## config.mk

```make
export PLATFORM = asap7
export DESIGN_NAME = count_arbiter_flat
export DESIGN_NICKNAME = d
export VERILOG_FILES = /design/src/rtl/count_arbiter_pkg.sv /design/src/rtl/count_arbiter_if.sv /design/src/rtl/count_arbiter_core.sv /design/src/rtl/count_arbiter.sv /design/src/flat_wrapper.sv
export SDC_FILE = /design/constraint.sdc
export NUM_CORES = 1
export LEC_CHECK = 0
export ABC_AREA = 0
export BUFFER_PORTS_ARGS = -buffer_cell BUFx4_ASAP7_75t_R
export CAP_MARGIN = 20
export CORE_AREA = 1 1 7.3 6.3
export CORNER = BC
export DETAILED_ROUTE_END_ITERATION = 6
export DIE_AREA = 0 0 8.3 7.3
export PLACE_DENSITY = 0.82
export SETUP_SLACK_MARGIN = 30.0
export SLEW_MARGIN = 20
export SYNTH_ARGS = -nofsm -noshare
export SYNTH_HDL_FRONTEND = slang
export SYNTH_HIERARCHICAL = 1
export SYNTH_MINIMUM_KEEP_SIZE = 0
export SYNTH_SLANG_ARGS = --single-unit
```

## constraint.sdc

```tcl
# times in ps, capacitances in fF
create_clock -name clk -period 660 [get_ports clk]
set_clock_uncertainty 20 [all_clocks]
set_input_delay 0 -clock clk [delete_from_list [all_inputs] [get_ports clk]]
set_output_delay 0 -clock clk [all_outputs]
set_load 0.5 [all_outputs]
```

## src/rtl/count_arbiter_pkg.sv

```systemverilog
// Shared types and constants for the round-robin counter arbiter.
// Holds the arbiter state encoding, counter width and the ring-pointer helper.
package count_arbiter_pkg;

  localparam int CNT_W = 4;
  localparam logic [CNT_W-1:0] CNT_MAX = 4'd15;
  localparam int OWN_W = 3;
  localparam int MAX_REQ = 8;

  typedef enum logic {
    IDLE = 1'b0,
    OWN  = 1'b1
  } arb_state_e;

  // Advance a requester index around a ring of n entries.
  function automatic logic [OWN_W-1:0] next_idx(input logic [OWN_W-1:0] idx, input int n);
    if (idx == OWN_W'(n - 1)) begin
      return '0;
    end
    return idx + OWN_W'(1);
  endfunction

endpackage

```

## src/rtl/count_arbiter_if.sv

```systemverilog
// Request/grant and counter-observation bundle between requesters and the arbiter.
// master = requester side (drives req/req_num), slave = arbiter side.
interface count_arbiter_if #(
  parameter int NREQ = 4
);

  logic [NREQ-1:0]                        req;
  logic [count_arbiter_pkg::CNT_W*NREQ-1:0] req_num;
  logic [NREQ-1:0]                        gnt;
  logic [NREQ-1:0]                        done;
  logic [count_arbiter_pkg::OWN_W-1:0]    owner;
  logic                                   busy;
  logic [count_arbiter_pkg::CNT_W-1:0]    number;
  logic                                   zero;

  modport master (
    output req, req_num,
    input  gnt, done, owner, busy, number, zero
  );

  modport slave (
    input  req, req_num,
    output gnt, done, owner, busy, number, zero
  );

endinterface

```

## src/rtl/count_arbiter_core.sv

```systemverilog
// Free-running 4-bit counter with synchronous load, a one-cycle-delayed copy (number)
// and a zero flag decoded from that delayed copy.
module count_core
  import count_arbiter_pkg::*;
(
  input  logic             clk,
  input  logic             rst_n,
  input  logic             set,
  input  logic [CNT_W-1:0] set_num,
  output logic [CNT_W-1:0] count,
  output logic [CNT_W-1:0] number,
  output logic             zero
);

  logic [CNT_W-1:0] count_q, count_d;
  logic [CNT_W-1:0] number_q, number_d;

  always_comb begin
    count_d  = count_q + CNT_W'(1);
    number_d = count_q;
    if (set) begin
      count_d = set_num;
    end else if (count_q == CNT_MAX) begin
      count_d = '0;
    end
  end

  always_ff @(posedge clk or negedge rst_n) begin
    if (!rst_n) begin
      count_q  <= '0;
      number_q <= '0;
    end else begin
      count_q  <= count_d;
      number_q <= number_d;
    end
  end

  assign count  = count_q;
  assign number = number_q;
  // Gated by rst_n so the flag reads low for the whole reset window.
  assign zero   = rst_n & (number_q == '0);

endmodule

```

## src/rtl/count_arbiter.sv

```systemverilog
// Round-robin arbiter granting ownership of a shared counter; the owner loads it,
// done pulses on the 15->0 wrap, dropping req aborts ownership without done.
module count_arbiter
  import count_arbiter_pkg::*;
#(
  parameter int NREQ = 4
) (
  input logic            clk,
  input logic            rst_n,
  count_arbiter_if.slave bus
);

  arb_state_e       state_q, state_d;
  logic [OWN_W-1:0] ptr_q, ptr_d;
  logic [OWN_W-1:0] owner_q, owner_d;
  logic [NREQ-1:0]  gnt_q, gnt_d;
  logic [NREQ-1:0]  done_q, done_d;

  logic [MAX_REQ-1:0]       req_ext;
  logic [CNT_W*MAX_REQ-1:0] req_num_ext;
  logic [MAX_REQ-1:0]       gnt_ext, done_ext;
  logic [OWN_W-1:0]         scan_idx, win_idx;
  logic                     win_found;
  logic                     set;
  logic [CNT_W-1:0]         set_num;
  logic [CNT_W-1:0]         count;

  // Widen to the maximum requester count so every index is exactly sized.
  always_comb begin
    req_ext                   = '0;
    req_ext[NREQ-1:0]         = bus.req;
    req_num_ext               = '0;
    req_num_ext[CNT_W*NREQ-1:0] = bus.req_num;
  end

  // First requesting index at or after the pointer, wrapping around the ring.
  always_comb begin
    win_found = 1'b0;
    win_idx   = '0;
    scan_idx  = ptr_q;
    for (int k = 0; k < NREQ; k++) begin
      if (!win_found && req_ext[scan_idx]) begin
        win_found = 1'b1;
        win_idx   = scan_idx;
      end
      scan_idx = next_idx(scan_idx, NREQ);
    end
  end

  always_comb begin
    state_d  = state_q;
    ptr_d    = ptr_q;
    owner_d  = owner_q;
    gnt_ext  = '0;
    done_ext = '0;
    set      = 1'b0;
    set_num  = req_num_ext[{win_idx, 2'b00} +: CNT_W];
    case (state_q)
      IDLE: begin
        if (win_found) begin
          set              = 1'b1;
          gnt_ext[win_idx] = 1'b1;
          owner_d          = win_idx;
          ptr_d            = next_idx(win_idx, NREQ);
          state_d          = OWN;
        end
      end
      OWN: begin
        // Abort is checked first so a simultaneous drop and wrap gives no done.
        if (!req_ext[owner_q]) begin
          state_d = IDLE;
        end else if (count == CNT_MAX) begin
          done_ext[owner_q] = 1'b1;
          state_d           = IDLE;
        end
      end
      default: state_d = IDLE;
    endcase
    gnt_d  = gnt_ext[NREQ-1:0];
    done_d = done_ext[NREQ-1:0];
  end

  always_ff @(posedge clk or negedge rst_n) begin
    if (!rst_n) begin
      state_q <= IDLE;
      ptr_q   <= '0;
      owner_q <= '0;
      gnt_q   <= '0;
      done_q  <= '0;
    end else begin
      state_q <= state_d;
      ptr_q   <= ptr_d;
      owner_q <= owner_d;
      gnt_q   <= gnt_d;
      done_q  <= done_d;
    end
  end

  count_core u_core (
    .clk     (clk),
    .rst_n   (rst_n),
    .set     (set),
    .set_num (set_num),
    .count   (count),
    .number  (bus.number),
    .zero    (bus.zero)
  );

  assign bus.gnt   = gnt_q;
  assign bus.done  = done_q;
  assign bus.owner = owner_q;
  assign bus.busy  = (state_q == OWN);

endmodule
```

## src/flat_wrapper.sv

```systemverilog
// flat-port wrapper written by rule: the top's interface ports become plain ports
module count_arbiter_flat import count_arbiter_pkg::*;
#(
  parameter int NREQ = 4
)
  (clk, rst_n, bus_req, bus_req_num, bus_gnt, bus_done, bus_owner, bus_busy, bus_number, bus_zero);
  count_arbiter_if #(.NREQ(NREQ)) bus_i ();
  input logic clk;
  input logic rst_n;
  input wire logic [$bits(bus_i.req)-1:0] bus_req;
  input wire logic [$bits(bus_i.req_num)-1:0] bus_req_num;
  output wire logic [$bits(bus_i.gnt)-1:0] bus_gnt;
  output wire logic [$bits(bus_i.done)-1:0] bus_done;
  output wire logic [$bits(bus_i.owner)-1:0] bus_owner;
  output wire logic [$bits(bus_i.busy)-1:0] bus_busy;
  output wire logic [$bits(bus_i.number)-1:0] bus_number;
  output wire logic [$bits(bus_i.zero)-1:0] bus_zero;
  assign bus_i.req = bus_req;
  assign bus_i.req_num = bus_req_num;
  assign bus_gnt = bus_i.gnt;
  assign bus_done = bus_i.done;
  assign bus_owner = bus_i.owner;
  assign bus_busy = bus_i.busy;
  assign bus_number = bus_i.number;
  assign bus_zero = bus_i.zero;
  count_arbiter #(.NREQ(NREQ)) u_core (.clk(clk), .rst_n(rst_n), .bus(bus_i));
endmodule
```

==> run summary, run 1 <==
The clock net in this run drives a total of 21 sinks. Static timing analysis puts the maximum clock frequency at 4.08 GHz. Sorting the synthesized cells by how often they occur yields 24 x INVx1_ASAP7_75t_R, 21 x DFFASRHQNx1_ASAP7_75t_R, 20 x AND3x1_ASAP7_75t_R. The die extent in y came out at 7.30 um. The final critical path takes up 37.2% of the cycle. The summed negative setup slack over all endpoints was 0 ps.

The worst setup path is captured at a flip-flop. The longest clock path from root to sink contains 2 buffers. Number of buffers inserted by port buffering: 37. The logs give 32.1 um^2 for the placeable core region and 1 for the number of H-tree levels. The fraction of post-synthesis cell area in the top cell type by area is 47.4%, and the global route total overflow is 0. The area enclosed by the die boundary came out at 60.6 um^2.

For the detailed-route DRC error count, the log shows 0. The area added between synthesis and finish is 43.5%. After detailed routing, the number of vias per cell comes to 5.80. The tools report the data required time of the critical path as 673 ps. The die width is 8.30 um, and the netlist area before placement is 16.8 um^2.

The primary flip-flop cell chosen by synthesis mapping was DFFASRHQNx1_ASAP7_75t_R. The detailed-routing wirelength on M2 came out at 121 um. The run gives 415 ps as the worst path setup slack after routing.

Once detail routing completed, the nets flagged for antenna violations numbered 0. The number of max-capacitance violations reported is 0, and the minimum clock period after layout is 245 ps. Routability-driven placement finished with a final weighted congestion of 0.482. For this design the ratio of total power to cell area is 10200 nW/um^2.

The category of the critical setup timing path is flip-flop to flip-flop. VDD sags by at most 2.53 mV. Setup repair after global routing left no endpoint under its margin.

The startpoint type of the worst setup path was a flip-flop. The insertion delay of the later-clocked pin in the worst-skew pair was 34 ps. M3 wire length: 158 um. For the via count of the first global-routing pass, the log shows 1352.

The initial utilization of the core area, before any placement, comes to 52.3%. The run finished with clean final reports. The largest fanout on the critical path is 12. The number of inserted filler cells in the final layout is 153. INVx1_ASAP7_75t_R is the most common cell in the netlist.

The pin count of the biggest net entering global routing is 22. Headroom to the max-slew limit came out at 70.0%. The cell area reported after detailed placement is 22.0 um^2, and the total global routing track utilization is 7.40%. Setup violations remaining at the end of the flow were counted as 0. OpenSTA, run right after detailed placement, puts the worst setup slack at 419 ps.

0 antenna diodes ended up in the layout. STA puts the critical path data arrival time at 258 ps. The Yosys step of the flow raised 34 warnings.

For the row count, the log shows 19. The kind of path behind the tightest hold check is input pin to asynchronous set/reset pin. The cell type with the largest total area after synthesis is DFFASRHQNx1_ASAP7_75t_R. Once layout is done, the placed cells without fillers occupy 24.1 um^2. For this run, the register share of the synthesized area comes to 47.4%.

The final routed wire length divided by cell count is 1.40 um, and the M4 wirelength from detailed routing is 54 um. After legalization and detailed placement, the total HPWL measured 257 um. The tools report the cell chosen for the clock root as BUFx2_ASAP7_75t_R. A synthesized cell averages 0.132 um^2. The first global-routing pass estimated 573 um of wire. The final layout contains routed wiring with a total length of 339 um. In this run the count of I/O pins placed on the die edge is 39. The clock-pin slew of the registers on the worst-case setup and hold paths is 27 ps. The first-iteration detailed-routing DRC count was 30; the share of final-layout standard cells stronger than drive strength 1 was 40.7%. TritonCTS created 3 clock buffers. TritonCTS built the clock tree. The number of storage elements in the synthesis netlist is 21. The detailed-router iteration count before antenna repair was 4; the proportion of synthesized flip-flops having asynchronous set or reset was 100%. In the synthesized netlist, the number of instances is 127. Final net count: 227. For the count of final hold-check violations, the log shows 0. Ranked by total cell area, the synthesized netlist is headed by DFFASRHQNx1_ASAP7_75t_R 47%, AND3x1_ASAP7_75t_R 10%, INVx1_ASAP7_75t_R 6.3%. Synthesis instantiated 25 different standard cells from the library. The routed via count was 1403.

The final max-slew violation count is 0, and the actual slew at the worst max-slew pin is 95.9 ps. The total leakage power is 12.3 nW.
-- final timing paths --
| kind | from | endpoint | slack (ps) | depth (start not counted) |
|---|---|---|---|---|
| min | rst_n | u_core/u_core/count[2] | 0.6 | 5 |
| max reg2reg | u_core/ptr_q[1] | u_core/u_core/count[3] | 415 | 7 |
| min in group clk | bus_req_num[5] | u_core/u_core/count[1] | 3 | 5 |
| max | u_core/ptr_q[1] | u_core/u_core/count[3] | 415 | 7 |
| min reg2reg | u_core/u_core/count[3] | u_core/u_core/number[3] | 16 | 1 |
| max in group asynchronous | rst_n | u_core/u_core/count[0] | 600 | 5 |
-- layer usage --
| layer | GRT usage [%] | part of all wire (%) | vias up |
|---|---|---|---|
| M4 | 4.03 | 16 | 10 |
| M6 | 0 | 0 | 0 |
| M3 | 15.1 | 47 | 107 |
| M7 | 0 | 0 | - |
| M5 | 1.21 | 1.2 | 0 |
| M2 | 15.8 | 36 | 735 |
| M1 | - | - | 551 |
-- area by class of cell --
type                            count  area [um^2]  area share, %
Clock buffer                        4        0.452           1.88
Inverter                           27         1.22           5.08
Multi-Input combinational cell     71         7.01           29.1
Sequential cell                    21         7.96           33.0
Tap cell                           38         1.11           4.60
Tie cell                           22        0.962           3.99
Timing Repair Buffer               59         5.38           22.3
-- where the power goes --
group | internal (W) | leakage, nW | total [W] | switching [W]
Sequential | 0.0000687 | 2.34 | 0.0000890 | 0.0000202
Combinational | 0.0000723 | 9.61 | 0.000127 | 0.0000543
Clock | 0.0000164 | 0.359 | 0.0000310 | 0.0000146
-- layout by cell type (no fill, tap or decap), drive strengths merged --
master	Yosys	final
AND2	7	7
AND3	20	20
AND4	5	5
AND5	1	1
AO21	9	9
AO221	1	1
AOI221	1	1
BUF	5	63
DFFASRHQN	21	21
INV	27	27
NAND2	6	6
NOR2	1	1
OA21	3	3
OA211	4	4
OAI21	3	3
OR3	2	2
OR4	6	6
TIEHI	2	21
TIELO	1	1
XNOR2	1	1
XOR2	1	1
-- worst max-delay path, cell delays in order (launching register included) --
cell                     delay [ps]
DFFASRHQNx1_ASAP7_75t_R          58
AND2x2_ASAP7_75t_R               21
AO21x1_ASAP7_75t_R               14
AOI221x1_ASAP7_75t_R             48
AND3x1_ASAP7_75t_R               26
OR4x1_ASAP7_75t_R                24
AND2x2_ASAP7_75t_R               14
AO21x2_ASAP7_75t_R               17
-- repair_timing --
item / CTS / global route
endpoints found under the hold margin: 30 / 0
resized for setup: 0 / 0
setup buffers: 0 / 0
hold buffers: 22 / 0
-- through the flow --
| step | cells | utilization (%) | hold WS [ps] | power [W] |
|---|---|---|---|---|
| floorplan | 146 | - | -36.9 | 0.000182 |
| global placement | 216 | 68.6 | -11.1 | 0.000210 |
| detailed placement | 216 | 68.6 | -11.1 | 0.000212 |
| CTS | 242 | 75.0 | 2.82 | 0.000246 |
| global route | 242 | 75.0 | 3.50 | 0.000255 |
| finish | 242 | 75.0 | 0.642 | 0.000247 |
-- kinds of logic (layout without fill, tap and decap cells) --
kind of cell / Yosys count / count (layout) / share of synthesized area [%]
xor+xnor: 2 / 2 / 2.00
compound gates: 21 / 21 / 13.6
simple gates: 48 / 48 / 26.1
other cells: 3 / 22 / 0.781
buf+inv: 32 / 90 / 10.1
flops: 21 / 21 / 47.4
-- registers in the layout, indices dropped and copies added, names as in the netlist --
register and cells:
u_core/bus.gnt 4, u_core/u_core/number 4, u_core/bus.done 4, u_core/u_core/count 4, u_core/bus.owner 2, u_core/ptr_q 2, u_core/bus.busy 1
No activity file was read; power rests on OpenSTA's default activity.
==> run 2, diff against run 1 <==
--- a/config.mk
+++ b/config.mk
@@ -8,11 +8,11 @@
 export ABC_AREA = 0
 export BUFFER_PORTS_ARGS = -buffer_cell BUFx4_ASAP7_75t_R
 export CAP_MARGIN = 20
-export CORE_AREA = 1 1 7.3 6.3
+export CORE_AREA = 1 1 7.5 6.4
 export CORNER = BC
 export DETAILED_ROUTE_END_ITERATION = 6
-export DIE_AREA = 0 0 8.3 7.3
-export PLACE_DENSITY = 0.82
+export DIE_AREA = 0 0 8.5 7.4
+export PLACE_DENSITY = 0.79
 export SETUP_SLACK_MARGIN = 30.0
 export SLEW_MARGIN = 20
 export SYNTH_ARGS = -nofsm -noshare
==> constraint.sdc (replaced) <==
# times in ps, capacitances in fF
create_clock -name clk -period 260 [get_ports clk]
set_clock_uncertainty 20 [all_clocks]
set_input_delay 0 -clock clk [delete_from_list [all_inputs] [get_ports clk]]
set_output_delay 0 -clock clk [all_outputs]
set_load 0.5 [all_outputs]
==> run 2 against run 1 <==
Net effect: the run now ends with negative hold slack unresolved; sequential cell count unchanged; wire length increased by 6.2%; sequential share of layout area decreased by 0.93 points; die area increased by 3.8%; clock power increased by 91%; largest cell class unchanged; critical endpoint is now u_core/u_core/count[1]; largest power group unchanged; worst hold slack got worse by 1.1 ps; critical path depth unchanged.
==> run summary, run 2 (same netlist as run 1, synthesis figures left out) <==
The flow ran to the end, but the final reports show violations. The checks that failed: negative hold slack. The tools report the launch instance of the worst register-to-register path as u_core/ptr_q[1] (unchanged). The run gives 4.42 GHz (was 4.08 GHz) as the achievable frequency. Startpoint of the worst setup timing path: u_core/ptr_q[1] (unchanged).

Die width: 8.50 um (was 8.30 um). The final net count was 236 (was 227). Pin count of the biggest net entering global routing: 22 (unchanged). The highest metal layer used by the detailed router was M5 (unchanged).

Area enclosed by the die boundary: 62.9 um^2 (was 60.6 um^2). Highest-count cells in the layout ignoring fill and taps: 37 x BUFx4_ASAP7_75t_R, 27 x BUFx2_ASAP7_75t_R, 24 x INVx1_ASAP7_75t_R (was 37 x BUFx4_ASAP7_75t_R, 25 x BUFx2_ASAP7_75t_R, 24 x INVx1_ASAP7_75t_R). The tools report the sequential cell area in the final layout as 7.96 um^2 (unchanged).

The headroom to the max-slew limit is 78.9% (was 70.0%). The logs give 5.99 mV (was 2.53 mV) for the worst IR drop on VDD and 2 (unchanged) for the worst-case clock buffer depth. Kind of path behind the tightest hold check: input pin to asynchronous set/reset pin (unchanged). The total leakage power came out at 12.8 nW (was 12.3 nW).

The row count is 19 (unchanged), and the M4 wirelength from detailed routing is 51 um (was 54 um). The minimum clock period after layout is 226 ps (was 245 ps). The final standard cell count with taps included and fillers excluded was 251 (was 242); the number of max-capacitance violations reported was 0 (unchanged). The largest fanout on the critical path is 9 (was 12), and the placeable core region is 33.0 um^2 (was 32.1 um^2). The routability congestion estimate from global placement is 0.515 (was 0.482). Power per unit of standard cell area: 25600 nW/um^2 (was 10200 nW/um^2).

The tools report the startpoint type of the worst setup path as a flip-flop (unchanged). TritonCTS built the clock tree. The count of inserted antenna diode cells was 0 (unchanged); the final period utilization was 87.1% (was 37.2%).

The detailed-routing wirelength on M2 was 118 um (was 121 um). The tools report the endpoint type of the worst setup path as a flip-flop (unchanged). The run gives 178 um (was 158 um) as the M3 wire length. The total global routing track utilization is 7.77% (was 7.40%).

The final count of negative-setup-slack endpoints was 0 (unchanged). The combined area of the multi-input logic cells is 7.13 um^2 (was 7.01 um^2), and the final wirelength is 360 um (was 339 um). The final routed wire length divided by cell count is 1.43 um (was 1.40 um), and the global-route wire length before repair is 606 um (was 573 um). The initial core utilization was 51.0% (was 52.3%); the count of final hold-check violations was 2 (was 0). The top-level port count is 39 (unchanged), and the buffering stage count on the worst path with inverters included is 0 (unchanged). The via count normalized by instance count was 5.72 (was 5.80); the clock sink total was 21 (unchanged).

The tools report the detailed-route DRC error count as 0 (unchanged). The via count of the first global-routing pass was 1400 (was 1352). The tools report the clock buffer count from CTS as 3 (unchanged). Insertion delay of the later-clocked pin in the worst-skew pair: 36 ps (was 34 ps). The die extent in y was 7.40 um (was 7.30 um). The clock-pin slew of the registers on the worst-case setup and hold paths works out to 29 ps (was 27 ps).

The number of H-tree levels is 1 (unchanged), and the actual slew at the worst max-slew pin is 67.5 ps (was 95.9 ps). The logs give 0 (unchanged) for the remaining antenna violation count and 0 (unchanged) for the global route total overflow. The first-iteration detailed-routing DRC count was 37 (was 30); the maximum cell stage delay along the critical path was 56 ps (was 58 ps). Setup repair after global routing left no endpoint under its margin. The sum of net half-perimeters after detailed placement is 271 um (was 257 um), and the share of final-layout standard cells stronger than drive strength 1 is 43.7% (was 40.7%). The category of the critical setup timing path was flip-flop to flip-flop (unchanged).

Critical path's slowest cell: DFFASRHQNx1_ASAP7_75t_R (unchanged). The tools report the cell chosen for the clock root as BUFx2_ASAP7_75t_R (unchanged). The summed negative setup slack over all endpoints was 0 ps (unchanged); the number of inserted filler cells in the final layout was 191 (was 153).

The run gives 240 ps (was 258 ps) as the arrival time of the worst setup path. The logs give 0 (unchanged) for the final max-slew violation count and 273 ps (was 673 ps) for the data required time of the critical path. For the smallest hold slack, the log shows -0.476 ps (was 0.642 ps). The total instance count after detailed placement was 218 (was 216). Ordered list of cells on the worst path: AND2x2, AO21x1, AO221x2, AND3x1, OR4x1, AND2x2, AO21x1 (was AND2x2, AO21x1, AOI221x1, AND3x1, OR4x1, AND2x2, AO21x2).

The most common cell after layout, fill and taps aside was BUFx4_ASAP7_75t_R (unchanged). Routed via count: 1436 (was 1403). The tools report the detailed-router iteration count before antenna repair as 2 (was 4). The number of buffers inserted by port buffering was 37 (unchanged).

Area added between synthesis and finish: 47.7% (was 43.5%). The category of cells accounting for the largest share of critical-path delay was simple AND/OR/NAND/NOR gates (unchanged).
==> run 2: changes by cell type in the layout (fill, tap and decap cells not counted) <==
| cell | previous run | this run |
|---|---|---|
| AO221x1_ASAP7_75t_R | 1 | 0 |
| AO221x2_ASAP7_75t_R | 0 | 1 |
| BUFx12_ASAP7_75t_R | 1 | 0 |
| BUFx2_ASAP7_75t_R | 25 | 27 |
| BUFx3_ASAP7_75t_R | 0 | 5 |
| BUFx6f_ASAP7_75t_R | 0 | 1 |
| INVx4_ASAP7_75t_R | 0 | 1 |
| OA21x2_ASAP7_75t_R | 3 | 4 |
==> run 2: layout make-up <==
| cell class | count | share of cell area (%) |
|---|---|---|
| sequential | 21 | 32.1 |
| multi-input combinational | 72 | 28.7 |
| timing repair buffer | 67 | 24.6 |
| inverter | 27 | 4.94 |
| tap | 38 | 4.47 |
| tie | 22 | 3.88 |
| clock buffer | 3 | 0.882 |
| clock inverter | 1 | 0.353 |
==> run 2: metal layers <==
layer	GRT usage, %	vias up
M6	0	0
M4	3.83	14
M2	16.0	750
M1	-	571
M5	2.14	0
M7	0	-
M3	16.1	101
==> run 2: what timing repair did <==
action	4_1_cts	5_1_grt
gates cloned	0	1
gates resized for setup	1	0
hold buffers	24	0
setup endpoints to repair	4	4
setup buffers	1	3
hold endpoints to repair	31	0
==> run 2: where the power goes <==
part	leakage [nW]	total, W	switching (W)	internal [W]
logic	10.2	0.000358	0.000153	0.000205
clock network	0.196	0.0000593	0.0000408	0.0000184
registers	2.34	0.000217	0.0000428	0.000174
==> run 2: per-stage QoR <==
stage	hold slack [ps]	instance area, um^2	worst slack, ps	util, %	power [W]
floorplan	-36.9	17.6	38.1	-	0.000463
global placement	-11.1	22.2	32.8	67.4	0.000541
detailed placement	-10.8	22.2	28.1	67.4	0.000547
CTS	0.986	24.4	31.8	73.9	0.000615
global route	1.26	24.8	29.4	75.2	0.000656
finish	-0.476	24.8	33.6	75.2	0.000634
==> run 2: worst min-delay path: stages <==
cell and delay, ps:
BUFx2_ASAP7_75t_R 10, BUFx2_ASAP7_75t_R 11, BUFx2_ASAP7_75t_R 11, BUFx4_ASAP7_75t_R 17, BUFx2_ASAP7_75t_R 34
==> run 2: path summary, 6_finish.rpt <==
| kind | to | slack, ps | cells past startpoint |
|---|---|---|---|
| max in group asynchronous | u_core/bus.done[1] | 202 | 5 |
| min in group clk | u_core/u_core/count[0] | 2 | 5 |
| worst min register to register | u_core/u_core/number[3] | 14 | 1 |
| worst min-delay path | u_core/u_core/count[1] | -0.5 | 5 |
| worst max register to register | u_core/u_core/count[1] | 34 | 7 |
| worst max-delay path | u_core/u_core/count[1] | 34 | 7 |
==> run 3, diff against run 2 <==
==> constraint.sdc (replaced) <==
# times in ps, capacitances in fF
create_clock -name clk -period 220 [get_ports clk]
set_clock_uncertainty 20 [all_clocks]
set_input_delay 0 -clock clk [delete_from_list [all_inputs] [get_ports clk]]
set_output_delay 0 -clock clk [all_outputs]
set_load 0.5 [all_outputs]
==> run 3 against run 2 <==
Net effect: the run still ends with negative hold slack unresolved; non-clock buffer count is 2 higher; total power is 28% higher; die area stayed put; first-iteration DRC count is 27% lower; critical path type unchanged.
==> run summary, run 3 (same netlist as run 1, synthesis figures left out) <==
Via count normalized by instance count: 6.24 (was 5.72). The flow ran to the end, but the final reports show violations. The cell count of the worst reg-to-reg path was 7 (unchanged); the worst path setup slack after routing was 0.504 ps (was 33.6 ps). The final wirelength came out at 427 um (was 360 um). The clock-pin slew of the registers on the worst-case setup and hold paths works out to 27 ps (was 29 ps).

The via count of the first global-routing pass was 1452 (was 1400); the power per unit of standard cell area was 31800 nW/um^2 (was 25600 nW/um^2). The row count is 19 (unchanged). Startpoint type of the worst setup path: a flip-flop (unchanged). The die extent in y is 7.40 um (unchanged), and the die width is 8.50 um (unchanged). The tools report the headroom to the max-slew limit as 78.8% (was 78.9%). The endpoint type of the worst setup path is a flip-flop (unchanged). The count of inserted antenna diode cells was 0 (unchanged). The count of final hold-check violations is 1 (was 2), and the clock buffer count from CTS is 3 (unchanged).

Setup repair after global routing could not meet its margin everywhere. The detailed-route DRC error count came out at 0 (unchanged). The final net count was 240 (was 236); the remaining antenna violation count was 0 (unchanged).

The launch instance of the worst register-to-register path is u_core/ptr_q[1] (unchanged). The logs give 0 (unchanged) for the final count of negative-setup-slack endpoints and 0.5 ps (was 34 ps) for the reg2reg setup slack. The largest fanout on the critical path is 5 (was 9). The final routed wire length divided by cell count is 1.67 um (was 1.43 um), and the area added between synthesis and finish is 52.5% (was 47.7%). The smallest hold slack is -0.122 ps (was -0.476 ps). The M3 wire length is 218 um (was 178 um). The first-iteration detailed-routing DRC count was 27 (was 37). The global route total overflow was 0 (unchanged); the data required time of the critical path was 233 ps (was 273 ps). The share of final-layout standard cells stronger than drive strength 1 was 44.2% (was 43.7%). The final period utilization came out at 99.8% (was 87.1%). For the achievable frequency, the log shows 4.56 GHz (was 4.42 GHz). The total instance count after detailed placement was 220 (was 218); the global-route wire length before repair was 671 um (was 606 um). The logs give 3 (was 2) for the detailed-router iteration count before antenna repair and 22 (unchanged) for the pin count of the biggest net entering global routing.

The routability congestion estimate from global placement is 0.502 (was 0.515). The run gives 272 um (was 271 um) as the sum of net half-perimeters after detailed placement. The number of inserted filler cells in the final layout is 160 (was 191), and the number of buffers inserted by port buffering is 37 (unchanged).

Highest-count cells in the layout ignoring fill and taps: 37 x BUFx4_ASAP7_75t_R, 27 x BUFx2_ASAP7_75t_R, 24 x INVx1_ASAP7_75t_R (unchanged). The worst-case clock buffer depth was 2 (unchanged). Failing checks: negative hold slack (unchanged). For the top-level port count, the log shows 39 (unchanged). The clock sink total was 21 (unchanged). TritonCTS built the clock tree. Kind of path behind the tightest hold check: input pin to asynchronous set/reset pin (unchanged). The number of max-capacitance violations reported was 0 (unchanged). The placeable core region is 33.0 um^2 (unchanged). The total leakage power is 13.3 nW (was 12.8 nW).

The cell chosen for the clock root is BUFx2_ASAP7_75t_R (unchanged). For the final standard cell count with taps included and fillers excluded, the log shows 255 (was 251). The insertion delay of the later-clocked pin in the worst-skew pair came out at 35 ps (was 36 ps). The highest metal layer used by the detailed router is M5 (unchanged). The M4 wirelength from detailed routing was 64 um (was 51 um). The detailed-routing wirelength on M2 is 136 um (was 118 um).

The number of H-tree levels is 1 (unchanged), and the worst IR drop on VDD is 8.46 mV (was 5.99 mV). Reg-to-reg endpoint: u_core/u_core/count[3] (was u_core/u_core/count[1]). Category of the critical setup timing path: flip-flop to flip-flop (unchanged). Sequential cell area in the final layout: 7.96 um^2 (unchanged). For the area enclosed by the die boundary, the log shows 62.9 um^2 (unchanged). The routed via count is 1590 (was 1436), and the actual slew at the worst max-slew pin is 68.0 ps (was 67.5 ps).

The logs give -1.19 ps (was 28.1 ps) for the pre-CTS setup slack and 7.45 um^2 (was 7.13 um^2) for the combined area of the multi-input logic cells. The most common cell after layout, fill and taps aside was BUFx4_ASAP7_75t_R (unchanged). The minimum clock period after layout is 219 ps (was 226 ps), and the final max-slew violation count is 0 (unchanged).

For the total global routing track utilization, the log shows 8.65% (was 7.77%). Arrival time of the worst setup path: 233 ps (was 240 ps). Initial core utilization: 51.0% (unchanged).
[run 3: cell types whose count changed in the layout (fill, tap and decap cells not counted)]
cell                 delta
AO221x1_ASAP7_75t_R     +1
BUFx12_ASAP7_75t_R      +1
BUFx3_ASAP7_75t_R       -1
BUFx6f_ASAP7_75t_R      +3
INVx4_ASAP7_75t_R       -1
NAND2x1_ASAP7_75t_R     -1
NAND2x2_ASAP7_75t_R     +1
OAI21x1_ASAP7_75t_R     +1
[run 3: stage by stage]
| step | TNS, ps | power (W) | util (%) | cell area [um^2] | hold WS [ps] |
|---|---|---|---|---|---|
| floorplan | -2.02 | 0.000547 | - | 17.6 | -36.9 |
| finish | 0 | 0.000814 | 77.7 | 25.6 | -0.122 |
| global route | -0.848 | 0.000836 | 77.7 | 25.6 | 0.669 |
| CTS | 0 | 0.000782 | 76.5 | 25.2 | 1.52 |
| global placement | 0 | 0.000652 | 68.1 | 22.5 | -11.2 |
| detailed placement | -1.19 | 0.000659 | 68.1 | 22.5 | -11.4 |
[run 3: worst max-delay path, cell delays in order, from the launching register on]
cell and delay, ps:
DFFASRHQNx1_ASAP7_75t_R 52, BUFx3_ASAP7_75t_R 20, OA211x2_ASAP7_75t_R 28, OA21x2_ASAP7_75t_R 25, AND3x1_ASAP7_75t_R 16, OR4x1_ASAP7_75t_R 22, AND2x2_ASAP7_75t_R 14, AO21x2_ASAP7_75t_R 17
[run 3: how the worst max path moves through the flow]
stage	to	start	slack, ps	depth (start not counted)
final	u_core/u_core/count[3]	u_core/ptr_q[1]	0.5	7
after global routing	u_core/u_core/count[3]	u_core/ptr_q[1]	-0.5	7
after CTS	u_core/u_core/count[3]	u_core/ptr_q[1]	5	7
after detailed placement	u_core/u_core/count[3]	u_core/ptr_q[1]	-1	7
after global placement	u_core/u_core/count[3]	u_core/ptr_q[1]	3	7
after floorplan	u_core/u_core/count[3]	u_core/ptr_q[1]	-2	8
[run 3: cell type report]
type / count / share of cell area [%]
flip-flops and latches: 21 / 31.1
multi-input cells: 74 / 29.1
repair buffers: 69 / 25.2
inverters: 27 / 4.78
well taps: 38 / 4.33
tie cells: 22 / 3.76
clock buffers: 4 / 1.76
[run 3: timing repair]
item / in CTS / in global routing
hold buffers: 24 / 0
gates cloned: 3 / 0
pin swaps: 14 / 6
endpoints found under the hold margin: 31 / 0
resized for setup: 1 / 6
setup endpoints to repair: 6 / 11
setup buffers: 2 / 2
[run 3: metal layers]
metal	track usage, %	vias up
M7	0	-
M6	0	0
M4	3.21	15
M5	1.84	0
M1	-	586
M2	18.8	827
M3	18.3	162
[run 3: where the power goes]
group	switching (W)	leakage, nW	internal (W)
logic	0.000205	10.6	0.000263
registers	0.0000448	2.34	0.000206
clock network	0.0000455	0.359	0.0000494
total	0.000296	13.3	0.000518
